--- config.mk ---
export PLATFORM = ihp-sg13g2
export DESIGN_NAME = fpcvt_round_pack_flat
export DESIGN_NICKNAME = d
export VERILOG_FILES = /design/src/rtl/fpcvt_pkg.sv /design/src/rtl/fpcvt_round_pack_if.sv /design/src/rtl/fpcvt_fifo.sv /design/src/rtl/fpcvt_round_pack.sv /design/src/flat_wrapper.sv
export SDC_FILE = /design/constraint.sdc
export NUM_CORES = 1
export LEC_CHECK = 0
export BUFFER_PORTS_ARGS = -buffer_cell sg13g2_buf_2
export CAP_MARGIN = 20
export CORE_MARGIN = 20
export CORE_UTILIZATION = 45
export DETAILED_ROUTE_END_ITERATION = 10
export PLACE_DENSITY = 0.64
export REMOVE_ABC_BUFFERS = 1
export SYNTH_ARGS = -nofsm -noshare
export SYNTH_HDL_FRONTEND = slang
export SYNTH_SLANG_ARGS = --single-unit
--- constraint.sdc ---
create_clock -name clk -period 2.1 [get_ports clk]
set_clock_uncertainty 0.2 [all_clocks]
set_input_delay 0.105 -clock clk [delete_from_list [all_inputs] [get_ports clk]]
set_output_delay 0.105 -clock clk [all_outputs]
set_load 0.02 [all_outputs]
--- src/rtl/fpcvt_pkg.sv ---
// Shared types, constants and the rounding function for the 8-bit float packer.
// Byte layout is {sign, exp[2:0], sig[3:0]}.
package fpcvt_pkg;

  localparam int EXP_W  = 3;
  localparam int SIG_W  = 4;
  localparam int BYTE_W = 1 + EXP_W + SIG_W;

  typedef struct packed {
    logic             sign;
    logic [EXP_W-1:0] exp;
    logic [SIG_W-1:0] sig;
  } fp8_t;

  localparam logic [EXP_W+SIG_W-1:0] FP_MAX_MAG = {3'd7, 4'hF};

  typedef struct packed {
    fp8_t fp;
    logic sat;
    logic up;
  } fp_round_t;

  // Round-half-up on the single truncated bit. A carry out of the significand
  // renormalises to 1000 with exp+1; a carry out of the top exponent saturates.
  function automatic fp_round_t fp_round(
    input logic             sign,
    input logic [EXP_W-1:0] exp,
    input logic [SIG_W-1:0] sig,
    input logic             rnd
  );
    fp_round_t r;
    r.fp.sign = sign;
    r.fp.exp  = exp;
    r.fp.sig  = sig;
    r.sat     = 1'b0;
    r.up      = 1'b0;
    if (rnd) begin
      if (sig != '1) begin
        r.fp.sig = sig + 4'd1;
        r.up     = 1'b1;
      end else if (exp != '1) begin
        r.fp.exp = exp + 3'd1;
        r.fp.sig = {1'b1, {(SIG_W-1){1'b0}}};
        r.up     = 1'b1;
      end else begin
        {r.fp.exp, r.fp.sig} = FP_MAX_MAG;
        r.sat                = 1'b1;
      end
    end
    return r;
  endfunction

endpackage

--- src/rtl/fpcvt_round_pack_if.sv ---
// Input sample and output byte handshakes of the round/pack stage.
// Both sides: a transfer happens on a rising clk edge where valid && ready.
interface fpcvt_round_pack_if;
  import fpcvt_pkg::*;

  logic              in_valid;
  logic              in_ready;
  logic              in_sign;
  logic [EXP_W-1:0]  in_exp;
  logic [SIG_W-1:0]  in_sig;
  logic              in_rnd;
  logic              out_valid;
  logic              out_ready;
  logic [BYTE_W-1:0] out_data;

  modport master (
    output in_valid, in_sign, in_exp, in_sig, in_rnd, out_ready,
    input  in_ready, out_valid, out_data
  );

  modport slave (
    input  in_valid, in_sign, in_exp, in_sig, in_rnd, out_ready,
    output in_ready, out_valid, out_data
  );

endinterface

--- src/rtl/fpcvt_fifo.sv ---
// Synchronous FIFO with registered full/empty flags and a registered-array
// head read; the count carries one extra bit so full and empty are distinct.
module fpcvt_fifo #(
  parameter int W     = 8,
  parameter int DEPTH = 2
) (
  input  logic         clk,
  input  logic         rst,
  input  logic         i_push,
  input  logic [W-1:0] i_data,
  input  logic         i_pop,
  output logic [W-1:0] o_data,
  output logic         o_full,
  output logic         o_empty
);

  localparam int AW = $clog2(DEPTH);
  localparam logic [AW:0] FULL_CNT = (AW+1)'(DEPTH);

  logic [W-1:0]  r_mem [DEPTH];
  logic [AW-1:0] r_wr_ptr;
  logic [AW-1:0] r_rd_ptr;
  logic [AW:0]   r_count;
  logic          r_full;
  logic          r_empty;
  logic          w_push;
  logic          w_pop;
  logic [AW:0]   w_cnt_nxt;

  assign w_push = i_push && !r_full;
  assign w_pop  = i_pop && !r_empty;

  always_comb begin
    w_cnt_nxt = r_count;
    if (w_push && !w_pop) begin
      w_cnt_nxt = r_count + 1'b1;
    end else if (!w_push && w_pop) begin
      w_cnt_nxt = r_count - 1'b1;
    end
  end

  // Full is held high through reset so nothing is written while flushing.
  always_ff @(posedge clk) begin
    if (rst) begin
      r_wr_ptr <= '0;
      r_rd_ptr <= '0;
      r_count  <= '0;
      r_full   <= 1'b1;
      r_empty  <= 1'b1;
      for (int i = 0; i < DEPTH; i++) begin
        r_mem[i] <= '0;
      end
    end else begin
      if (w_push) begin
        r_mem[r_wr_ptr] <= i_data;
        r_wr_ptr        <= r_wr_ptr + 1'b1;
      end
      if (w_pop) begin
        r_rd_ptr <= r_rd_ptr + 1'b1;
      end
      r_count <= w_cnt_nxt;
      r_full  <= (w_cnt_nxt == FULL_CNT);
      r_empty <= (w_cnt_nxt == '0);
    end
  end

  assign o_data  = r_mem[r_rd_ptr];
  assign o_full  = r_full;
  assign o_empty = r_empty;

endmodule

--- src/rtl/fpcvt_round_pack.sv ---
// Rounds the converter output, packs it into a float byte and queues it in a
// small FIFO. Saturation and round-up events are counted with sticky limits.
module fpcvt_round_pack
  import fpcvt_pkg::*;
#(
  parameter int DEPTH = 2,
  parameter int CNT_W = 8
) (
  input  logic             clk,
  input  logic             rst,
  fpcvt_round_pack_if.slave bus,
  output logic [CNT_W-1:0] sat_count,
  output logic [CNT_W-1:0] rnd_count
);

  fp_round_t   w_rnd;
  logic        w_accept;
  logic        w_full;
  logic        w_empty;
  logic [BYTE_W-1:0] w_head;
  logic [CNT_W-1:0]  r_sat_count;
  logic [CNT_W-1:0]  r_rnd_count;

  assign w_rnd    = fp_round(bus.in_sign, bus.in_exp, bus.in_sig, bus.in_rnd);
  assign w_accept = bus.in_valid && !w_full;

  fpcvt_fifo #(
    .W     (BYTE_W),
    .DEPTH (DEPTH)
  ) u_fifo (
    .clk     (clk),
    .rst     (rst),
    .i_push  (bus.in_valid),
    .i_data  (w_rnd.fp),
    .i_pop   (bus.out_ready),
    .o_data  (w_head),
    .o_full  (w_full),
    .o_empty (w_empty)
  );

  always_ff @(posedge clk) begin
    if (rst) begin
      r_sat_count <= '0;
      r_rnd_count <= '0;
    end else if (w_accept) begin
      if (w_rnd.sat && (r_sat_count != '1)) begin
        r_sat_count <= r_sat_count + 1'b1;
      end
      if (w_rnd.up && (r_rnd_count != '1)) begin
        r_rnd_count <= r_rnd_count + 1'b1;
      end
    end
  end

  assign bus.in_ready  = !w_full;
  assign bus.out_valid = !w_empty;
  assign bus.out_data  = w_head;
  assign sat_count     = r_sat_count;
  assign rnd_count     = r_rnd_count;

endmodule

--- src/flat_wrapper.sv ---
// flat-port wrapper written by rule: the top's interface ports become plain ports
module fpcvt_round_pack_flat import fpcvt_pkg::*;
#(
  parameter int DEPTH = 2,
  parameter int CNT_W = 8
)
  (clk, rst, sat_count, rnd_count, bus_in_valid, bus_in_sign, bus_in_exp, bus_in_sig, bus_in_rnd, bus_out_ready, bus_in_ready, bus_out_valid, bus_out_data);
  fpcvt_round_pack_if bus_i ();
  input  logic clk;
  input  logic rst;
  output logic [CNT_W-1:0] sat_count;
  output logic [CNT_W-1:0] rnd_count;
  input wire logic [$bits(bus_i.in_valid)-1:0] bus_in_valid;
  input wire logic [$bits(bus_i.in_sign)-1:0] bus_in_sign;
  input wire logic [$bits(bus_i.in_exp)-1:0] bus_in_exp;
  input wire logic [$bits(bus_i.in_sig)-1:0] bus_in_sig;
  input wire logic [$bits(bus_i.in_rnd)-1:0] bus_in_rnd;
  input wire logic [$bits(bus_i.out_ready)-1:0] bus_out_ready;
  output wire logic [$bits(bus_i.in_ready)-1:0] bus_in_ready;
  output wire logic [$bits(bus_i.out_valid)-1:0] bus_out_valid;
  output wire logic [$bits(bus_i.out_data)-1:0] bus_out_data;
  assign bus_i.in_valid = bus_in_valid;
  assign bus_i.in_sign = bus_in_sign;
  assign bus_i.in_exp = bus_in_exp;
  assign bus_i.in_sig = bus_in_sig;
  assign bus_i.in_rnd = bus_in_rnd;
  assign bus_i.out_ready = bus_out_ready;
  assign bus_in_ready = bus_i.in_ready;
  assign bus_out_valid = bus_i.out_valid;
  assign bus_out_data = bus_i.out_data;
  fpcvt_round_pack #(.DEPTH(DEPTH), .CNT_W(CNT_W)) u_core (.clk(clk), .rst(rst), .bus(bus_i), .sat_count(sat_count), .rnd_count(rnd_count));
endmodule
==> results of run 1 <==
## layout make-up
class,instances,area [sq um]
multi-input cells,162,1730
clock buffers,9,131
repair buffers,53,535
inverters,14,76.2
flip-flops and latches,39,1910
tie cells,39,283
clock inverters,1,5.44
fillers,442,3260
## critical path, cell delays in order
cell,delay [ns]
dlygate4sd3_1,0.36
buf_2,0.11
nand3_1,0.26
nor4_2,0.30
nand3_1,0.14
a221oi_1,0.16
## where the power goes
group	internal [mW]	switching (mW)
logic	0.0996	0.105
clock network	0.158	0.172
registers	1.08	0.0333
total	1.34	0.310
## Yosys cell counts, types with 8 or more instances
cell / n / share of area
dfrbpq_1: 39 / 0.50
nand2_1: 14 / 0.027
nor3_1: 9 / 0.022
o21ai_1: 22 / 0.053
a21oi_1: 12 / 0.029
buf_1: 8 / 0.015
and2_1: 9 / 0.022
nor2_1: 11 / 0.021
mux2_1: 11 / 0.053
nand3_1: 18 / 0.043
inv_1: 14 / 0.020
## cell families after synthesis
kind of cell,after synthesis,share of synthesized area
simple gates,99,0.256
compound gates,46,0.124
flops,39,0.505
buf+inv,23,0.0379
mux,11,0.0527
xor+xnor,6,0.0230
other cells,1,0.00192
## flip-flops by register name, indices dropped and copies added (netlist names), named ones only
signal and count:
u_core.u_fifo.o_empty 1, u_core.u_fifo.r_mem 16, u_core.u_fifo.r_wr_ptr 1, u_core.u_fifo.o_full 1, u_core.u_fifo.r_rd_ptr 1, u_core.rnd_count 8
u_core.u_fifo.r_count 2, u_core.sat_count 8
## per-layer routing
| layer | vias to the layer above | share of wire | wire, um |
|---|---|---|---|
| Metal5 | - | 0 | 0 |
| Metal4 | 0 | 0.018 | 126 |
| Metal3 | 34 | 0.42 | 2930 |
| Metal2 | 801 | 0.56 | 3950 |
| Metal1 | 980 | - | - |
## worst paths after layout
check / slack, ns / to / cells after the start / startpoint
min reg2reg: 0.08 / u_core.u_fifo.r_mem[0][2]$_SDFFCE_PN0P_ / 2 / u_core.u_fifo.r_mem[0][2]$_SDFFCE_PN0P_
max reg2reg: 0.72 / u_core.sat_count[5]$_SDFFE_PP0P_ / 4 / u_core.u_fifo.o_full$_SDFF_PP1_
min: 0.003 / u_core.u_fifo.r_wr_ptr$_SDFFE_PP0P_ / 4 / bus_in_valid
max: 0.57 / u_core.sat_count[5]$_SDFFE_PP0P_ / 6 / bus_in_sig[2]
## per-stage QoR
step	setup WS, ns	total power, mW	util	hold slack, ns	cell area (sq um)
after global placement	0.773	1.32	0.553	0.0735	4380
final	0.572	1.65	0.589	0.00322	4670
after CTS	0.630	1.66	0.589	0.00241	4670
after detailed placement	0.730	1.32	0.553	0.0775	4380
after global routing	0.397	1.71	0.589	0.0194	4670
after floorplan	0.895	1.25	-	-0.0423	4000
==> results.yml, run 1 <==
route:
  drtIter0Drc: 102
  totalWireLength_mm: 7.01
  vias: 1815
  via_per_inst: 5.73
  drtPass1Iterations: 4
  drc: 0
  wl_per_cell_um: 22.1
  ant_nets: 0
setup_path:
  worstSetupPathType: "in2reg"
  crit_required_ns: 2.00
  endpoint_kind: "flip-flop"
  cp-start-kind: "primary input"
  crit_fanout: 7
  worstPathArrival_ns: 1.43
global_route:
  gr-usage-all-layers: 0.0593
  metal2_usage: 0.157
  grt_pass1_vias: 1889
  use_metal3: 0.0885
  antenna_found_initial: 0
  grt_max_degree: 9
  grt-ovfl-total: 0
  grt_pass1_wl_mm: 11.6
  metal4_usage: 0
  busiest_layer: "Metal2"
cells_and_area:
  final_layout_size_suffix_gt1_frac: 0.161
  syn_to_final_growth_pct: 23.2
  final_cell_mix: "dfrbpq_1, tiehi, buf_2"
  finalNonFillerCells: 317
  final_nets: 331
  antennaDiodeCount: 0
pwr:
  leakage_nw: 221
  power_density_nw_per_um2: 353
  ir_drop_uv: 2720
logic_synthesis:
  synth_cell_types: 29
  ys_ff_latch: 39
  synth_area_per_cell_sq_um: 16.8
  synth_ff_type: "dfrbpq_1"
  seq_area_frac_synth: 0.505
  netlist_area_sq_um: 3790
  synth_cells: 225
  ys_warn_count: 1
place:
  dp.cells: 298
  dp_hpwl_mm: 5.32
  gp_congestion: 0.490
  io_buffers: 38
timing:
  timing.final.crit_share: 0.728
  fin_setup_tns_ns: 0
  rsz0062_at_grt: "false"
  layout_min_cycle_time_ns: 1.53
  maxSlewHeadroom: 0.844
  hold_viol_final: 0
  setup_viol: 0
  drv_slew: 0
  fmax_mhz: 654
  tightestPinTransition_ns: 0.392
  drv_fanout: 0
clock_network:
  cts_hold_buffers: 9
  clockBufferDepth: 2
  path_clk_slew_ns: 0.05
  cts_setup_buffers: 0
  ctsResizeCount: 0
  cts.sink_count: 39
  root_buffer: "buf_4"
  cts_buffers: 9
  cts_tree: "built"
  cts_max_level: 3
  clk_latency_ns: 0.23
floorplan:
  coreArea_sq_um: 7930
  rows: 23
  n_tap_cell: 0
  ios: 39
  fp.dieW_um: 132
  die_y_um: 132
  start_util: 0.478
  dieArea_sq_um: 17400
hold_path:
  hold_class: "in2reg"
status:
  status: "finished, final reports clean"
run:
  drv_cap: 0
Power figures use the tool's default switching activity.
==> run 2, diff against run 1 <==
clock period = 1.53 ns   (was 2.1 ns; I/O delays follow)
==> results.yml, run 2 (synthesized netlist as in run 1, its figures left out) <==
route:
  ant_nets: 0
  totalWireLength_mm: 6.93
  wl_metal4_um: 124
  metal3_length_mm: 2.95
  via_per_inst: 5.57
  wl_per_cell_um: 21.4
  drc: 0
  wl_metal2_mm: 3.86
  drtPass1Iterations: 4
  vias: 1805
  drtIter0Drc: 98
place:
  io_buffers: 38
  dp_hpwl_mm: 5.27
  gp_congestion: 0.496
  pre_cts_slack_ns: 0.207
  placed_area_sq_um: 4410
  dp.cells: 302
floorplan:
  fp.dieW_um: 132
  coreArea_sq_um: 7930
  die_y_um: 132
  dieArea_sq_um: 17400
  rows: 23
  ios: 39
  n_tap_cell: 0
  start_util: 0.478
cells_and_area:
  final_nets: 338
  final_cell_mix: "dfrbpq_1, tiehi, buf_2"
  registers.top_by_ff_count: "u_core.u_fifo.r_mem"
  finalNonFillerCells: 324
  antennaDiodeCount: 0
  post-route-util: 0.598
  syn_to_final_growth_pct: 25.3
  fillers: 450
  largest_reg_flops: 16
  final_layout_size_suffix_gt1_frac: 0.160
  fin_area_sq_um: 4740
setup_path:
  endpoint_kind: "flip-flop"
  timing.rr.start: "u_core.u_fifo.o_full$_SDFF_PP1_"
  r2r_cells: 4
  r2r_end: "u_core.sat_count[2]$_SDFFE_PP0P_"
  crit_required_ns: 1.44
  crit_fanout: 6
  cp-start-kind: "primary input"
  reg2reg_slack_ns: 0.25
  worstPathArrival_ns: 1.31
  worstSetupPathType: "in2reg"
global_route:
  grt_max_degree: 9
  gr-usage-all-layers: 0.0585
  grt_pass1_vias: 1912
  grt-ovfl-total: 0
  grt_pass1_wl_mm: 11.4
  antenna_found_initial: 0
pwr:
  leakage_nw: 216
  switchingPower_mw: 0.414
  power_density_nw_per_um2: 475
  swShare: 0.184
  clkPwrFrac: 0.195
  pwr-share-seq: 0.677
  p_comb_frac: 0.128
  ir_drop_uv: 8550
  internal_power_mw: 1.84
clock_network:
  clk_latency_ns: 0.22
  cts.sink_count: 39
  cts_max_level: 3
  cts_tree: "built"
  root_buffer: "buf_4"
  clockBufferDepth: 2
  ctsResizeCount: 0
  path_clk_slew_ns: 0.05
  cts_buffers: 9
timing:
  fin_setup_tns_ns: 0
  rsz0062_at_grt: "false"
  timing.final.crit_share: 0.913
  setup_viol: 0
  fmax_mhz: 716
  hold_viol_final: 0
  maxSlewHeadroom: 0.876
  drv_fanout: 0
  tightestPinTransition_ns: 0.312
  layout_min_cycle_time_ns: 1.40
  drv_slew: 0
  setup_ws_ns: 0.132
hold_path:
  holdPathStages: 4
  hold_class: "in2reg"
  hold_path_startpoint: "bus_out_ready"
run:
  drv_cap: 0
status:
  status: "finished, final reports clean"
==> run 2: changes by cell type in the layout (fill, tap and decap cells not counted), sizes merged <==
cell,previous run,this run
buf,53,58
dlygate4sd3,9,11
==> run 2: worst max-delay path by stage <==
stage / start / end / slack (ns) / cells after the start
floorplan: u_core.u_fifo.o_full$_SDFF_PP1_ / u_core.sat_count[2]$_SDFFE_PP0P_ / 0.33 / 4
global placement: bus_in_sig[2] / u_core.sat_count[2]$_SDFFE_PP0P_ / 0.23 / 5
detailed placement: bus_in_sig[2] / u_core.sat_count[2]$_SDFFE_PP0P_ / 0.21 / 5
CTS: bus_in_rnd / u_core.u_fifo.r_mem[1][3]$_SDFFCE_PN0P_ / 0.06 / 7
global route: bus_in_sig[2] / u_core.sat_count[5]$_SDFFE_PP0P_ / 0.03 / 7
finish: bus_in_exp[1] / u_core.sat_count[2]$_SDFFE_PP0P_ / 0.13 / 6
==> run 2: cell type report <==
type | count | area, sq um | share of cell area
multi-input cells | 162 | 1730 | 0.364
clock inverters | 1 | 5.44 | 0.00115
repair buffers | 60 | 611 | 0.129
clock buffers | 9 | 131 | 0.0275
tie cells | 39 | 283 | 0.0597
inverters | 14 | 76.2 | 0.0161
flip-flops and latches | 39 | 1910 | 0.403
==> run 2: per-layer routing <==
metal   share of wire  track usage
Metal5              0            0
Metal2           0.56        0.154
Metal4          0.018            0
Metal3           0.43       0.0879
==> run 2: worst max-delay path, cell delays in order <==
cell and delay [ns]:
dlygate4sd3_1 0.35, buf_2 0.10, nand3_1 0.18, nor4_1 0.31, mux2_1 0.22, and2_1 0.07
==> run 2: stage by stage <==
step	total power, mW	hold WS (ns)
after floorplan	1.71	-0.0708
after CTS	2.27	0.0258
final	2.25	0.0250
after detailed placement	1.81	0.0765
after global placement	1.81	0.0723
after global routing	2.34	0.0419
==> run 2: power by group through the flow <==
stage | Sequential, mW | Clock (mW) | Combinational, mW
2_1_floorplan | 1.53 | 0 | 0.184
3_3_place_gp | 1.54 | 0 | 0.271
3_5_place_dp | 1.54 | 0 | 0.273
4_1_cts | 1.52 | 0.457 | 0.293
5_1_grt | 1.53 | 0.494 | 0.321
6_report | 1.52 | 0.440 | 0.288
==> run 2: what timing repair did <==
action / 4_1_cts / 5_1_grt
endpoints found under the setup margin: 0 / 6
hold endpoints to repair: 26 / 0
hold buffers: 12 / 0
setup buffers: 0 / 1
==> run 3, diff against run 2 <==
CORE_UTILIZATION = 56   (was 45)
PLACE_DENSITY = 0.78   (was 0.64)
==> results.yml, run 3 (synthesized netlist as in run 1, its figures left out) <==
timing:
  hold_viol_final: 0
  tightestPinTransition_ns: 0.371
  maxSlewHeadroom: 0.852
  fin_setup_tns_ns: 0
  setup_viol: 0
  drv_fanout: 0
  rsz0062_at_grt: "false"
  fmax_mhz: 713
  timing.final.crit_share: 0.917
  layout_min_cycle_time_ns: 1.40
  drv_slew: 0
setup_path:
  worstPathArrival_ns: 1.29
  endpoint_kind: "flip-flop"
  setup.worst_path.start: "bus_in_exp[0]"
  timing.rr.start: "u_core.u_fifo.o_full$_SDFF_PP1_"
  cp-start-kind: "primary input"
  crit_fanout: 8
  crit_required_ns: 1.42
  worstSetupPathType: "in2reg"
place:
  gp_congestion: 0.501
  dp_hpwl_mm: 5.27
  io_buffers: 38
clock_network:
  cts_max_level: 3
  cts_buffers: 9
  cts_tree: "built"
  root_buffer: "buf_4"
  clockBufferDepth: 2
  ctsResizeCount: 0
  cts.sink_count: 39
  clk_latency_ns: 0.23
  cts_hold_buffers: 12
  path_clk_slew_ns: 0.04
  cts_setup_buffers: 0
floorplan:
  coreArea_sq_um: 6480
  n_tap_cell: 0
  start_util: 0.585
  ios: 39
  fp.dieW_um: 122
  die_y_um: 122
  rows: 21
  dieArea_sq_um: 14900
pwr:
  power_density_nw_per_um2: 476
  leakage_nw: 132
  ir_drop_uv: 4830
cells_and_area:
  final_layout_size_suffix_gt1_frac: 0.157
  syn_to_final_growth_pct: 25.3
  fillers: 308
  final_nets: 338
  largest_reg_flops: 16
  final_cell_mix: "dfrbpq_1, tiehi, buf_2"
  antennaDiodeCount: 0
  registers.top_by_ff_count: "u_core.u_fifo.r_mem"
  post-route-util: 0.732
route:
  wl_per_cell_um: 21.8
  totalWireLength_mm: 7.06
  vias: 1812
  drtPass1Iterations: 4
  ant_nets: 0
  via_per_inst: 5.59
  drtIter0Drc: 85
  drc: 0
global_route:
  grt-ovfl-total: 0
  gr-usage-all-layers: 0.0689
  antenna_found_initial: 0
  grt_pass1_wl_mm: 11.1
  grt_pass1_vias: 1813
  grt_max_degree: 9
hold_path:
  hold_path_startpoint: "bus_out_ready"
  hold_class: "in2reg"
run:
  drv_cap: 0
status:
  status: "finished, final reports clean"
==> run 3: cell types whose count changed in the layout (fill, tap and decap cells not counted), sizes merged <==
cell         before  now
buf              58   57
dlygate4sd3      11   12
==> run 3: worst paths after layout <==
| path | to | slack [ns] | cells past startpoint |
|---|---|---|---|
| max | u_core.rnd_count[5]$_SDFFE_PP0P_ | 0.13 | 6 |
| min | flip-flop | 0.02 | 4 |
| max reg2reg | u_core.sat_count[5]$_SDFFE_PP0P_ | 0.24 | 4 |
| min reg2reg | u_core.u_fifo.r_mem[0][5]$_SDFFCE_PN0P_ | 0.09 | 2 |
==> run 3: area by class of cell <==
| class | count | area [sq um] | area share |
|---|---|---|---|
| tie | 39 | 283 | 0.0597 |
| multi-input combinational | 162 | 1730 | 0.364 |
| inverter | 14 | 76.2 | 0.0161 |
| clock inverter | 1 | 5.44 | 0.00115 |
| clock buffer | 9 | 131 | 0.0275 |
| timing repair buffer | 60 | 613 | 0.129 |
| sequential | 39 | 1910 | 0.403 |
==> run 3: power breakdown <==
group | switching (mW) | internal (mW) | total, mW
Clock | 0.226 | 0.217 | 0.443
Sequential | 0.0465 | 1.48 | 1.53
Combinational | 0.147 | 0.145 | 0.293
==> run 3: layer usage <==
metal	wire length [um]	global-route usage	share of wire	vias up
Metal5	0	0	0	-
Metal4	170	0	0.024	0
Metal3	2950	0.103	0.42	34
Metal2	3940	0.182	0.56	781
Metal1	-	-	-	997
==> run 3: through the flow <==
| stage | instances | hold slack (ns) | total power, mW | setup WS [ns] | area (sq um) |
|---|---|---|---|---|---|
| finish | 324 | 0.0187 | 2.26 | 0.127 | 4740 |
| global route | 324 | 0.0380 | 2.36 | 0.0803 | 4740 |
| CTS | 324 | 0.00380 | 2.28 | 0.170 | 4740 |
| detailed placement | 302 | 0.0764 | 1.81 | 0.257 | 4410 |
| global placement | 302 | 0.0670 | 1.81 | 0.280 | 4410 |
| floorplan | 254 | -0.0708 | 1.71 | 0.325 | 4000 |
==> run 3: critical path, cell delays in order <==
cell	delay, ns
dlygate4sd3_1	0.37
buf_2	0.12
and3_1	0.13
a21oi_1	0.27
nand3_1	0.15
a221oi_1	0.17
